**config.mk**
```make
export PLATFORM = ihp-sg13g2
export DESIGN_NAME = cordic_arbiter
export DESIGN_NICKNAME = d
export VERILOG_FILES = /design/src/rtl/cordic_arbiter.sv
export SDC_FILE = /design/constraint.sdc
export NUM_CORES = 1
export LEC_CHECK = 0
export ABC_AREA = 1
export BUFFER_PORTS_ARGS = -buffer_cell sg13g2_buf_2
export CORE_MARGIN = 30
export CORE_UTILIZATION = 24
export CTS_BUF_LIST = sg13g2_buf_2 sg13g2_buf_4 sg13g2_buf_8
export CTS_CLUSTER_SIZE = 5
export DETAILED_ROUTE_END_ITERATION = 10
export GPL_TIMING_DRIVEN = 0
export PLACE_DENSITY = 0.56
export SLEW_MARGIN = 20
export SYNTH_ARGS = -nofsm -noshare
export SYNTH_HDL_FRONTEND = slang
export SYNTH_SLANG_ARGS = --single-unit
```
**constraint.sdc**
```tcl
create_clock -name clk -period 1.4 [get_ports clk]
set_input_delay 0.14 -clock clk [delete_from_list [all_inputs] [get_ports clk]]
set_output_delay 0.14 -clock clk [all_outputs]
set_load 0.02 [all_outputs]
```
**src/rtl/cordic_arbiter.sv**
```systemverilog
// cordic_arbiter: round-robin arbiter sharing one CORDIC pipeline between NUM_CH channels, with tag tracking and flush.
// Optional per-channel saturating grant counters are built when CORDIC_ARB_STATS_EN is defined.
module cordic_arbiter #(
    parameter int NUM_CH  = 4,
    parameter int LATENCY = 5
) (
    input  logic                  clk,
    input  logic                  reset,
    input  logic [NUM_CH-1:0]     req_valid,
    input  logic [NUM_CH*32-1:0]  req_re,
    input  logic [NUM_CH*32-1:0]  req_im,
    output logic [NUM_CH-1:0]     req_ready,
    output logic                  cord_enable,
    output logic [31:0]           cord_x_re,
    output logic [31:0]           cord_x_im,
    input  logic                  cord_enable_out,
    input  logic [31:0]           cord_theta,
    input  logic [31:0]           cord_mag,
    output logic                  res_valid,
    output logic [2:0]            res_ch,
    output logic [31:0]           res_theta,
    output logic [31:0]           res_mag,
    input  logic                  flush,
    output logic                  flush_done,
    output logic                  tag_err,
    input  logic [2:0]            stat_sel,
    output logic [15:0]           stat_cnt
);

    localparam int IFW = $clog2(LATENCY + 2);
    localparam int WCW = (LATENCY > 1) ? $clog2(LATENCY) : 1;

    typedef enum logic [1:0] {
        ST_WARMUP = 2'b00,
        ST_RUN    = 2'b01,
        ST_DRAIN  = 2'b10,
        ST_DONE   = 2'b11
    } state_t;

    state_t                 state_r;
    state_t                 state_s;
    logic [WCW-1:0]         warm_cnt_r;
    logic [2:0]             ptr_r;
    logic [IFW-1:0]         inflight_r;
    logic [IFW-1:0]         inflight_s;

    logic [2*NUM_CH-1:0]    rot_s;
    logic                   eligible_s;
    logic                   hs_s;
    logic [2:0]             grant_idx_s;
    logic [NUM_CH-1:0]      grant_s;
    logic [31:0]            op_re_s;
    logic [31:0]            op_im_s;

    logic                   cord_enable_r;
    logic [2:0]             cord_ch_r;
    logic [31:0]            cord_x_re_r;
    logic [31:0]            cord_x_im_r;

    logic [LATENCY-1:0]     tag_vld_r;
    logic [2:0]             tag_ch_r [LATENCY];
    logic                   tag_out_vld_s;
    logic                   tag_err_r;

    function automatic logic [2:0] wrap_idx(input logic [2:0] p, input int k);
        int s;
        s = int'(p) + k;
        return (s >= NUM_CH) ? 3'(s - NUM_CH) : 3'(s);
    endfunction

    // Round-robin scan: first valid channel at or after ptr; lowest offset wins.
    always_comb begin
        logic hit_v;
        hit_v       = 1'b0;
        eligible_s  = (state_r == ST_RUN) && !flush;
        rot_s       = {req_valid, req_valid} >> ptr_r;
        hs_s        = 1'b0;
        grant_idx_s = 3'd0;
        for (int k = NUM_CH - 1; k >= 0; k--) begin
            hit_v       = eligible_s & rot_s[k];
            grant_idx_s = hit_v ? wrap_idx(ptr_r, k) : grant_idx_s;
            hs_s        = hs_s | hit_v;
        end
        grant_s = hs_s ? (NUM_CH'(1) << grant_idx_s) : {NUM_CH{1'b0}};
    end

    // Operand mux for the granted channel.
    always_comb begin
        op_re_s = 32'h0000_0000;
        op_im_s = 32'h0000_0000;
        for (int k = 0; k < NUM_CH; k++) begin
            op_re_s = (grant_idx_s == 3'(k)) ? req_re[k*32 +: 32] : op_re_s;
            op_im_s = (grant_idx_s == 3'(k)) ? req_im[k*32 +: 32] : op_im_s;
        end
    end

    // In-flight bookkeeping: an item counts from CORDIC issue until its tag leaves the shift register.
    always_comb begin
        inflight_s = inflight_r;
        case ({cord_enable_r, tag_out_vld_s})
            2'b10:   inflight_s = inflight_r + IFW'(1);
            2'b01:   inflight_s = inflight_r - IFW'(1);
            default: inflight_s = inflight_r;
        endcase
    end

    // Next-state logic; DRAIN looks at the post-retire count so DONE follows the last result directly.
    always_comb begin
        state_s = state_r;
        case (state_r)
            ST_WARMUP: state_s = (warm_cnt_r == WCW'(LATENCY - 1)) ? ST_RUN : ST_WARMUP;
            ST_RUN:    state_s = flush ? ST_DRAIN : ST_RUN;
            ST_DRAIN:  state_s = (inflight_s == {IFW{1'b0}}) ? ST_DONE : ST_DRAIN;
            ST_DONE:   state_s = flush ? ST_DONE : ST_RUN;
            default:   state_s = ST_WARMUP;
        endcase
    end

    // State, warm-up counter, pointer and in-flight count.
    always_ff @(posedge clk) begin
        if (!reset) begin
            state_r    <= ST_WARMUP;
            warm_cnt_r <= {WCW{1'b0}};
            ptr_r      <= 3'd0;
            inflight_r <= {IFW{1'b0}};
        end else begin
            state_r    <= state_s;
            warm_cnt_r <= (state_r == ST_WARMUP) ? warm_cnt_r + WCW'(1) : {WCW{1'b0}};
            if (hs_s) begin
                ptr_r <= (grant_idx_s == 3'(NUM_CH - 1)) ? 3'd0 : grant_idx_s + 3'd1;
            end
            inflight_r <= inflight_s;
        end
    end

    // Registered CORDIC drive; operands hold between grants.
    always_ff @(posedge clk) begin
        if (!reset) begin
            cord_enable_r <= 1'b0;
            cord_ch_r     <= 3'd0;
            cord_x_re_r   <= 32'h0000_0000;
            cord_x_im_r   <= 32'h0000_0000;
        end else begin
            cord_enable_r <= hs_s;
            if (hs_s) begin
                cord_ch_r   <= grant_idx_s;
                cord_x_re_r <= op_re_s;
                cord_x_im_r <= op_im_s;
            end
        end
    end

    // Tag shift register follows the CORDIC enable through the pipeline.
    always_ff @(posedge clk) begin
        if (!reset) begin
            tag_vld_r <= {LATENCY{1'b0}};
            for (int i = 0; i < LATENCY; i++) begin
                tag_ch_r[i] <= 3'd0;
            end
        end else begin
            tag_vld_r[0] <= cord_enable_r;
            tag_ch_r[0]  <= cord_ch_r;
            for (int i = 1; i < LATENCY; i++) begin
                tag_vld_r[i] <= tag_vld_r[i-1];
                tag_ch_r[i]  <= tag_ch_r[i-1];
            end
        end
    end

    assign tag_out_vld_s = tag_vld_r[LATENCY-1];

    // Sticky tag/pipeline disagreement flag.
    always_ff @(posedge clk) begin
        if (!reset) begin
            tag_err_r <= 1'b0;
        end else if (cord_enable_out != tag_out_vld_s) begin
            tag_err_r <= 1'b1;
        end
    end

`ifdef CORDIC_ARB_STATS_EN
    logic [15:0] grant_cnt_r [NUM_CH];
    logic [15:0] stat_cnt_r;

    // Saturating per-channel grant counters and registered readout.
    always_ff @(posedge clk) begin
        if (!reset) begin
            for (int k = 0; k < NUM_CH; k++) begin
                grant_cnt_r[k] <= 16'h0000;
            end
            stat_cnt_r <= 16'h0000;
        end else begin
            for (int k = 0; k < NUM_CH; k++) begin
                if (hs_s && (grant_idx_s == 3'(k)) && (grant_cnt_r[k] != 16'hFFFF)) begin
                    grant_cnt_r[k] <= grant_cnt_r[k] + 16'h0001;
                end
            end
            stat_cnt_r <= 16'h0000;
            for (int k = 0; k < NUM_CH; k++) begin
                if (stat_sel == 3'(k)) begin
                    stat_cnt_r <= grant_cnt_r[k];
                end
            end
        end
    end

    assign stat_cnt = stat_cnt_r;
`else
    logic unused_stat_sel_s;
    assign unused_stat_sel_s = ^stat_sel;
    assign stat_cnt          = 16'h0000;
`endif

    assign req_ready   = grant_s;
    assign cord_enable = cord_enable_r;
    assign cord_x_re   = cord_x_re_r;
    assign cord_x_im   = cord_x_im_r;
    assign res_valid   = tag_out_vld_s;
    assign res_ch      = tag_ch_r[LATENCY-1];
    assign res_theta   = cord_theta;
    assign res_mag     = cord_mag;
    assign flush_done  = (state_r == ST_DONE);
    assign tag_err     = tag_err_r;

endmodule

```
# After elaboration in Yosys (flattened, before gate mapping)
# Memories as Yosys holds them, arrays and structs flattened.
# Cells that the tools add are included.
dict set report totals {
  wordCells 87
  mem_bits_rw 15
  n_memories 1
  in_bits 331
  ff_bits 85
}
# memory depth word_bits rd rd_clocked_by_memory_dff write_ports line
set mem_list {}
lappend mem_list {tag_ch_r 5 3 5 0 5 61} ;# logic [2:0] tag_ch_r [LATENCY];
dict set report op_classes {
  bitwise 12
  muxes 31
  magnitude_cmp 4
  shift 2
  n_reduce_logical 6
  eq_ne 10
  n_addsub 11
}
# op n
set ops {}
lappend ops {{$mux W32} 8}
lappend ops {{$mux W3} 14}
lappend ops {{$ge A4 B3 Y1 const B} 3}
lappend ops {{$sub A3 B3 Y3 const B} 4}
lappend ops {{$add A3 B1 Y3 const B} 3}
lappend ops {{$add A3 B2 Y4 const B} 2}
lappend ops {{$or A1 B1 Y1} 8}
lappend ops {{$pmux W2 S4} 1}
lappend ops {{$shr A8 B3 Y4} 1}
lappend ops {{$eq A2 B2 Y1 const B} 3}
lappend ops {{$eq A3 B2 Y1 const B} 2}
lappend ops {{$logic_not A3 Y1} 2}
lappend ops {{$pmux W3 S2} 1}
lappend ops {{$add A3 B1 Y4 const B} 1}
lappend ops {{$and A1 B1 Y1} 4}
lappend ops {{$eq A2 B1 Y1 const B} 2}
lappend ops {{$mux W1} 4}
lappend ops {{$mux W2} 2}
lappend ops {{$mux W4} 1}
lappend ops {{$shl A1 B3 Y4 const A} 1}
lappend ops {{$eq A3 B1 Y1 const B} 1}
lappend ops {{$eq A3 B3 Y1 const B} 1}
lappend ops {{$ge A3 B3 Y1 const B} 1}
lappend ops {{$sub A3 B1 Y3 const B} 1}
lappend ops {{other kinds (5)} 5}

# Longest topological paths before layout
# Gate-level depths: netlist (run 1).
dict set report logic_depth {
  word_depth 12
  ltp_mapped 18
}

# Worst setup path after synthesis (run 1)
# Ideal clock, no wire load.
dict set report synth_path {
  path_kind {reg-to-output}
  start {register ptr_r[0]}
  end {output req_ready[0]}
  path_buffers 4
  arrival_ns 1.312
  path_stages_with_launch 17
  t_required_ns 1.260
  path_slack_ns -0.052
  path_cell_list {dfrbpq_1 > buf_8 > inv_4 > nand2_1 > nand3_1 > nand3_1 > nor2b_2 > nor2b_2 > nand2_2 > nand2_2 > nand2_2 > buf_8 > nor2_2 > buf_8 > buf_8 > inv_1 > nor2_1}
}
dict set report synth_via {
  elab_chain_cells 9
  word_cells_on_any_way 29
  cone_classes {7 x add/sub; 4 x order compare; 2 x shift; 9 x mux; 7 x bitwise}
}
# item line
set synth_lines {}
lappend synth_lines {{start, declared} 43} ;# logic [2:0] ptr_r;
lappend synth_lines {{start signal, assigned} 130} ;# ptr_r <= (grant_idx_s == 3'(NUM_CH - 1)) ? 3'd0 : grant_idx_s + 3'd1;
lappend synth_lines {{$add A3 B2 Y4} 67} ;# s = int'(p) + k;
lappend synth_lines {{$ge A4 B3 Y1 or $sub A3 B3 Y3 (tied branches)} 68} ;# return (s >= NUM_CH) ? 3'(s - NUM_CH) : 3'(s);
lappend synth_lines {{$mux W3} 68}
lappend synth_lines {{$mux W3 (4 in a row)} 81} ;# grant_idx_s = hit_v ? wrap_idx(ptr_r, k) : grant_idx_s;
lappend synth_lines {{$shl A1 B3 Y4} 84} ;# grant_s = hs_s ? (NUM_CH'(1) << grant_idx_s) : {NUM_CH{1'b0}};
lappend synth_lines {{$mux W4 *} 84}
lappend synth_lines {{end, declared} 12} ;# output logic [NUM_CH-1:0] req_ready,
# Every way passes the cells marked *; elsewhere a longest branch is shown, timed or not.

# Final worst setup path (run 1)
dict set report layout_path {
  start {register ptr_r[0]}
  end {output req_ready[1]}
}
# The elaborated chain is that of the path after synthesis.

==> results of run 1 <==
## where the power goes
part,switching (uW),internal (uW)
clock network,770,1040
logic,2040,2350
registers,175,4320
total,2990,7710
## synth_stat cells (all sizes together), types with 5 or more instances
cell type / instances
a21oi: 73
buf: 151
dfrbpq: 93
inv: 61
nand2: 110
nand3: 205
nor2: 79
nor2b: 129
nor3: 5
o21ai: 36
xnor2: 5
## stage by stage
stage | power [uW] | TNS (ns)
3_5_place_dp | 7775 | -61.50
4_1_cts | 10550 | -23.74
3_3_place_gp | 7592 | -22.08
2_1_floorplan | 6352 | -0.01180
5_1_grt | 11240 | -37.54
6_report | 10700 | -25.76
## worst max-delay path: stages, from the launching register on
cell	delay (ns)
dfrbpq_1	0.19
buf_8	0.09
inv_8	0.03
nand2_2	0.04
nand3_1	0.14
nand3_1	0.10
buf_1	0.09
nor2b_2	0.03
nor2b_2	0.05
nand2_2	0.07
nand2_2	0.04
nand2_2	0.07
buf_8	0.09
nor2_2	0.07
buf_8	0.10
buf_16	0.07
buf_16	0.06
buf_16	0.07
buf_16	0.07
## sequential cells by signal (all words and copies together) (netlist names)
| signal | cells |
|---|---|
| cord_enable | 1 |
| inflight_r | 3 |
| cord_ch_r | 2 |
| cord_x_im | 32 |
| tag_err | 1 |
| tag_ch_r | 10 |
| ptr_r | 2 |
| tag_vld_r | 5 |
| state_r | 2 |
| warm_cnt_r | 3 |
| cord_x_re | 32 |
## worst max path at each step
stage                     startpoint  slack [ns]       endpoint  depth (start not counted)
after floorplan           state_r[0]      -0.002  cord_x_im[10]                         16
after global placement         flush       -0.51  cord_x_re[26]                         16
after detailed placement       flush       -1.05  cord_x_re[18]                         17
after CTS                   ptr_r[0]       -0.44   req_ready[3]                         17
after global routing        ptr_r[0]       -0.62  cord_x_re[28]                         18
final                       ptr_r[0]       -0.44   req_ready[1]                         18
## repair_timing
item	4_1_cts	5_1_grt
setup buffers	63	26
endpoints found under the setup margin	73	73
pin swaps	59	36
gates resized for setup	295	85
## metal layers
layer   vias up  global-route usage [%]
Metal3      209                   14.57
Metal2     3834                   21.81
Metal5        -                       0
Metal4        6                  0.1522
Metal1     4359                       -
## kinds of logic (layout without fill, tap and decap cells)
logic type / after synthesis / in the layout / synth area share (%)
simple gates: 536 / 536 / 38.19
buf+inv: 212 / 782 / 15.52
compound gates: 109 / 109 / 8.196
flops: 93 / 93 / 37.15
xor+xnor: 7 / 7 / 0.8285
other cells: 2 / 110 / 0.1184
## cell type report
class / instances / area, sq um / area share (%)
multi-input combinational: 652 / 6080 / 28.46
sequential: 93 / 4561 / 21.35
buffer: 147 / 2117 / 9.913
clock buffer: 28 / 500.8 / 2.344
tie: 110 / 798.3 / 3.737
clock inverter: 3 / 16.33 / 0.07645
inverter: 61 / 386.5 / 1.809
timing repair buffer: 543 / 6900 / 32.30
==> impl_metrics.json, run 1 <==
{
  "die_w_microns": 286.1,
  "yosysTopAreaCell": "dfrbpq_1",
  "worstPathArrival_ns": 1.70,
  "die_h_microns": 286.1,
  "grt_use_total_pct": 8.951,
  "yosys_warnings": 2,
  "postRouteAntennaNets": 0,
  "worst_slew_pin_slew_ns": 0.2344,
  "grt_pass1_vias": 8725,
  "fin_area_sq_mm": 0.02136,
  "finalWirelength_microns": 57410,
  "critPathLaunchType": "flip-flop",
  "fillers": 3277,
  "metal2_length_microns": 30080,
  "n_tap_cell": 0,
  "synth_cell_type_count": 30,
  "layout_setup_ws_ns": -0.4421,
  "hold_viol": 0,
  "initial_core_util_pct": 24.37,
  "preCtsSetupSlack_ns": -1.051,
  "clk_latency_ns": 0.24,
  "wl_metal3_microns": 25430,
  "core_area_sq_mm": 0.05031,
  "grt.overflow.total": 0,
  "synth_area_leaders": "dfrbpq_1, nand3_1, nor2b_1",
  "routedWlPerCell_microns": 35.07,
  "drt_iter0_drc": 403,
  "grt_first_pass_wirelength_microns": 77000,
  "cts_inserted_buffers": 17,
  "critPathMaxFanout": 8,
  "placed_area_sq_mm": 0.01720,
  "h-tree-depth": 4,
  "path_clk_slew_ns": 0.04,
  "hpwlAfterDp_microns": 49400,
  "top_layer_used": "Metal5",
  "hold_path_class": "in -> reg",
  "gp_congestion": 0.6176,
  "vias": 8408,
  "grt_max_degree": 17,
  "layout_common_cells": "buf_2, nand3_1, buf_1, tiehi",
  "holdPathStages": 3,
  "antenna_found_initial": 0,
  "dieArea_sq_mm": 0.08182,
  "route.metal4.wl_microns": 1868,
  "drive_gt1_share_pct": 42.64,
  "netlist_instances": 959,
  "cts_buffer_depth": 2,
  "grt_setup_unrepaired": "yes",
  "port-buffer-count": 400,
  "ir_drop_uv": 10370,
  "report.final.slew_viol_count": 0,
  "diodes": 0,
  "rr_worst_depth": 22,
  "drv_fanout": 1,
  "rows": 59,
  "layout_commonest_cell": "buf_2",
  "reg2reg_to": "cord_x_im[17]",
  "min-delay-start": "flush",
  "placed_cells": 1531,
  "cp.required_ns": 1.26,
  "syn2layout_area_growth_pct": 74.18,
  "synth_seq_cells": 93,
  "clock_skew_ns": 0.006376,
  "firstDrtPassIters": 5,
  "violations": "max-fanout violations, negative setup slack",
  "setup_violations": 73,
  "drcViolationCount": 0,
  "cts-root-buf": "buf_8",
  "max_freq_mhz": 542.9,
  "status": "complete, but fails checks",
  "reg2reg_setup_slack_ns": -0.42,
  "fin_cells": 1637,
  "holdWs_ns": 0.1033,
  "relSlewSlack_pct": 90.65,
  "drv_cap": 0,
  "post-route-util_pct": 42.46,
  "cts_tree": "built",
  "cts_hold_buf": 0,
  "synth-seq-area-share_pct": 37.15,
  "postSynthAreaPerCell_sq_um": 12.79,
  "timing.rr.start": "ptr_r[0]",
  "cts.sinks": 93,
  "synth.top_cell.area_share_pct": 37.15,
  "worstHoldEndpoint": "state_r[1]",
  "ioPinCount": 486,
  "p_leak_uw": 1.973,
  "path_class": "reg -> out",
  "synthFlopType": "dfrbpq_1",
  "finalNetCount": 1956,
  "vias_per_cell": 5.136,
  "timing.final.crit_share_pct": 131.6,
  "min_period_ns": 1.842,
  "netlist_area_sq_mm": 0.01226,
  "endpoint_kind": "output pin",
  "p_per_area_mw_per_mm2": 501.0
}
Note: power is estimated with default switching activity, not from simulation.
==> run 2, diff against run 1 <==
- CORE_UTILIZATION: 24 -> 42
- PLACE_DENSITY: 0.56 -> 0.86
==> impl_metrics.json, run 2 (synthesis results as in run 1) <==
{
  "cts_inserted_buffers": 17,
  "drive_gt1_share_pct": 43.09,
  "routedWlPerCell_microns": 33.93,
  "ir_drop_uv": 10550,
  "layout_setup_ws_ns": -0.4755,
  "ioPinCount": 486,
  "multi_input_area_sq_mm": 0.006129,
  "cts-root-buf": "buf_8",
  "gp_congestion": 0.6550,
  "initial_core_util_pct": 42.31,
  "die_h_microns": 230.9,
  "fin_cells": 1629,
  "timing.rr.start": "ptr_r[0]",
  "rows": 45,
  "grt_setup_unrepaired": "yes",
  "grt_use_total_pct": 12.90,
  "timing.final.crit_share_pct": 134.0,
  "syn2layout_area_growth_pct": 69.97,
  "grt_max_degree": 17,
  "port-buffer-count": 400,
  "min_period_ns": 1.876,
  "min-delay-start": "flush",
  "firstDrtPassIters": 4,
  "vias": 8870,
  "rr_worst_depth": 21,
  "violations": "max-fanout violations, negative setup slack",
  "postRouteAntennaNets": 0,
  "p_leak_uw": 0.7101,
  "placed_cells": 1531,
  "seq_area_sq_mm": 0.004561,
  "worstPathArrival_ns": 2.00,
  "path_class": "reg -> reg",
  "grt_pass1_vias": 8453,
  "dieArea_sq_mm": 0.05330,
  "drcViolationCount": 0,
  "drt_iter0_drc": 634,
  "report.final.slew_viol_count": 0,
  "cts_hold_buf": 0,
  "holdPathStages": 3,
  "setup_violations": 73,
  "p_per_area_mw_per_mm2": 504.3,
  "core_area_sq_mm": 0.02899,
  "hpwlAfterDp_microns": 45070,
  "layout_common_cells": "buf_2, nand3_1, buf_1, tiehi, dfrbpq_1",
  "grt.overflow.total": 0,
  "reg2reg_to": "cord_x_re[5]",
  "preCtsSetupSlack_ns": -0.9731,
  "worstHoldEndpoint": "state_r[1]",
  "fillers": 1369,
  "diodes": 0,
  "critPathMaxFanout": 8,
  "endpoint_kind": "flip-flop",
  "path_clk_slew_ns": 0.04,
  "max_freq_mhz": 533.2,
  "fin_tns_setup_ns": -27.61,
  "cts.sinks": 93,
  "drv_fanout": 1,
  "hold_viol": 0,
  "relSlewSlack_pct": 90.22,
  "cp.required_ns": 1.52,
  "antenna_found_initial": 0,
  "worst_slew_pin_slew_ns": 0.2452,
  "post-route-util_pct": 71.91,
  "clk_latency_ns": 0.24,
  "layout_commonest_cell": "buf_2",
  "critPathLaunchType": "flip-flop",
  "hold_path_class": "in -> reg",
  "finalNetCount": 1947,
  "grt_first_pass_wirelength_microns": 74070,
  "clock_skew_ns": 0.01069,
  "drv_cap": 0,
  "status": "complete, but fails checks",
  "n_tap_cell": 0,
  "cts_buffer_depth": 2,
  "vias_per_cell": 5.445,
  "cts_tree": "built",
  "h-tree-depth": 4,
  "reg2reg_setup_slack_ns": -0.48,
  "die_w_microns": 230.9,
  "finalWirelength_microns": 55270,
  "holdWs_ns": 0.1109
}
run 2: per-layer routing:
metal | global-route usage (%) | vias to the layer above | wire, microns | share of wire, %
Metal3 | 19.65 | 422 | 23030 | 42
Metal1 | - | 4334 | - | -
Metal2 | 32.84 | 4110 | 29040 | 53
Metal4 | 0.6225 | 4 | 3174 | 5.7
Metal5 | 0 | - | 20 | 0.036
run 2: where the power goes:
part	internal [uW]	switching (uW)	total (uW)
Sequential	4320	177	4490
Combinational	2190	2030	4210
Clock	1060	751	1810
run 2: worst max-delay path, cell delays in order (launching register included):
cell and delay [ns]:
dfrbpq_2 0.19, buf_8 0.09, inv_8 0.03, nand2_2 0.04, nand3_1 0.14, buf_2 0.13
nand2_2 0.03, nand3b_1 0.13, nand2_2 0.06, nand2_2 0.05, nand2_2 0.05, buf_8 0.08
nor2_2 0.04, buf_8 0.08, buf_8 0.08, buf_16 0.08, buf_16 0.07, buf_16 0.07
nand2_1 0.04, nand3_1 0.10, nor2b_1 0.12, nor2b_1 0.05
run 2: worst max-delay path by stage:
stage / startpoint / end / slack [ns] / cells after the start
global route: ptr_r[0] / cord_x_re[16] / -0.58 / 19
detailed placement: flush / cord_x_re[25] / -0.97 / 18
finish: ptr_r[0] / cord_x_re[5] / -0.48 / 21
global placement: flush / cord_x_re[28] / -0.35 / 12
floorplan: state_r[0] / cord_x_im[10] / -0.002 / 16
CTS: ptr_r[0] / req_ready[1] / -0.36 / 16
run 2: what timing repair did:
item | CTS | global route
gates resized for setup | 199 | 144
setup buffers | 46 | 29
endpoints found under the setup margin | 73 | 73
pin swaps | 44 | 48
run 2: layout make-up:
cell class / count / area share (%)
clock inverters: 3 / 0.07834
multi-input cells: 652 / 29.40
inverters: 61 / 1.889
repair buffers: 534 / 30.68
plain buffers: 147 / 9.793
clock buffers: 29 / 2.446
flip-flops and latches: 93 / 21.88
tie cells: 110 / 3.830
run 2: stage by stage:
| stage | total power (uW) | area, sq um |
|---|---|---|
| final | 10510 | 20840 |
| after global routing | 10940 | 20840 |
| after CTS | 10020 | 19540 |
| after detailed placement | 7663 | 17200 |
| after global placement | 7454 | 16730 |
| after floorplan | 6352 | 13100 |
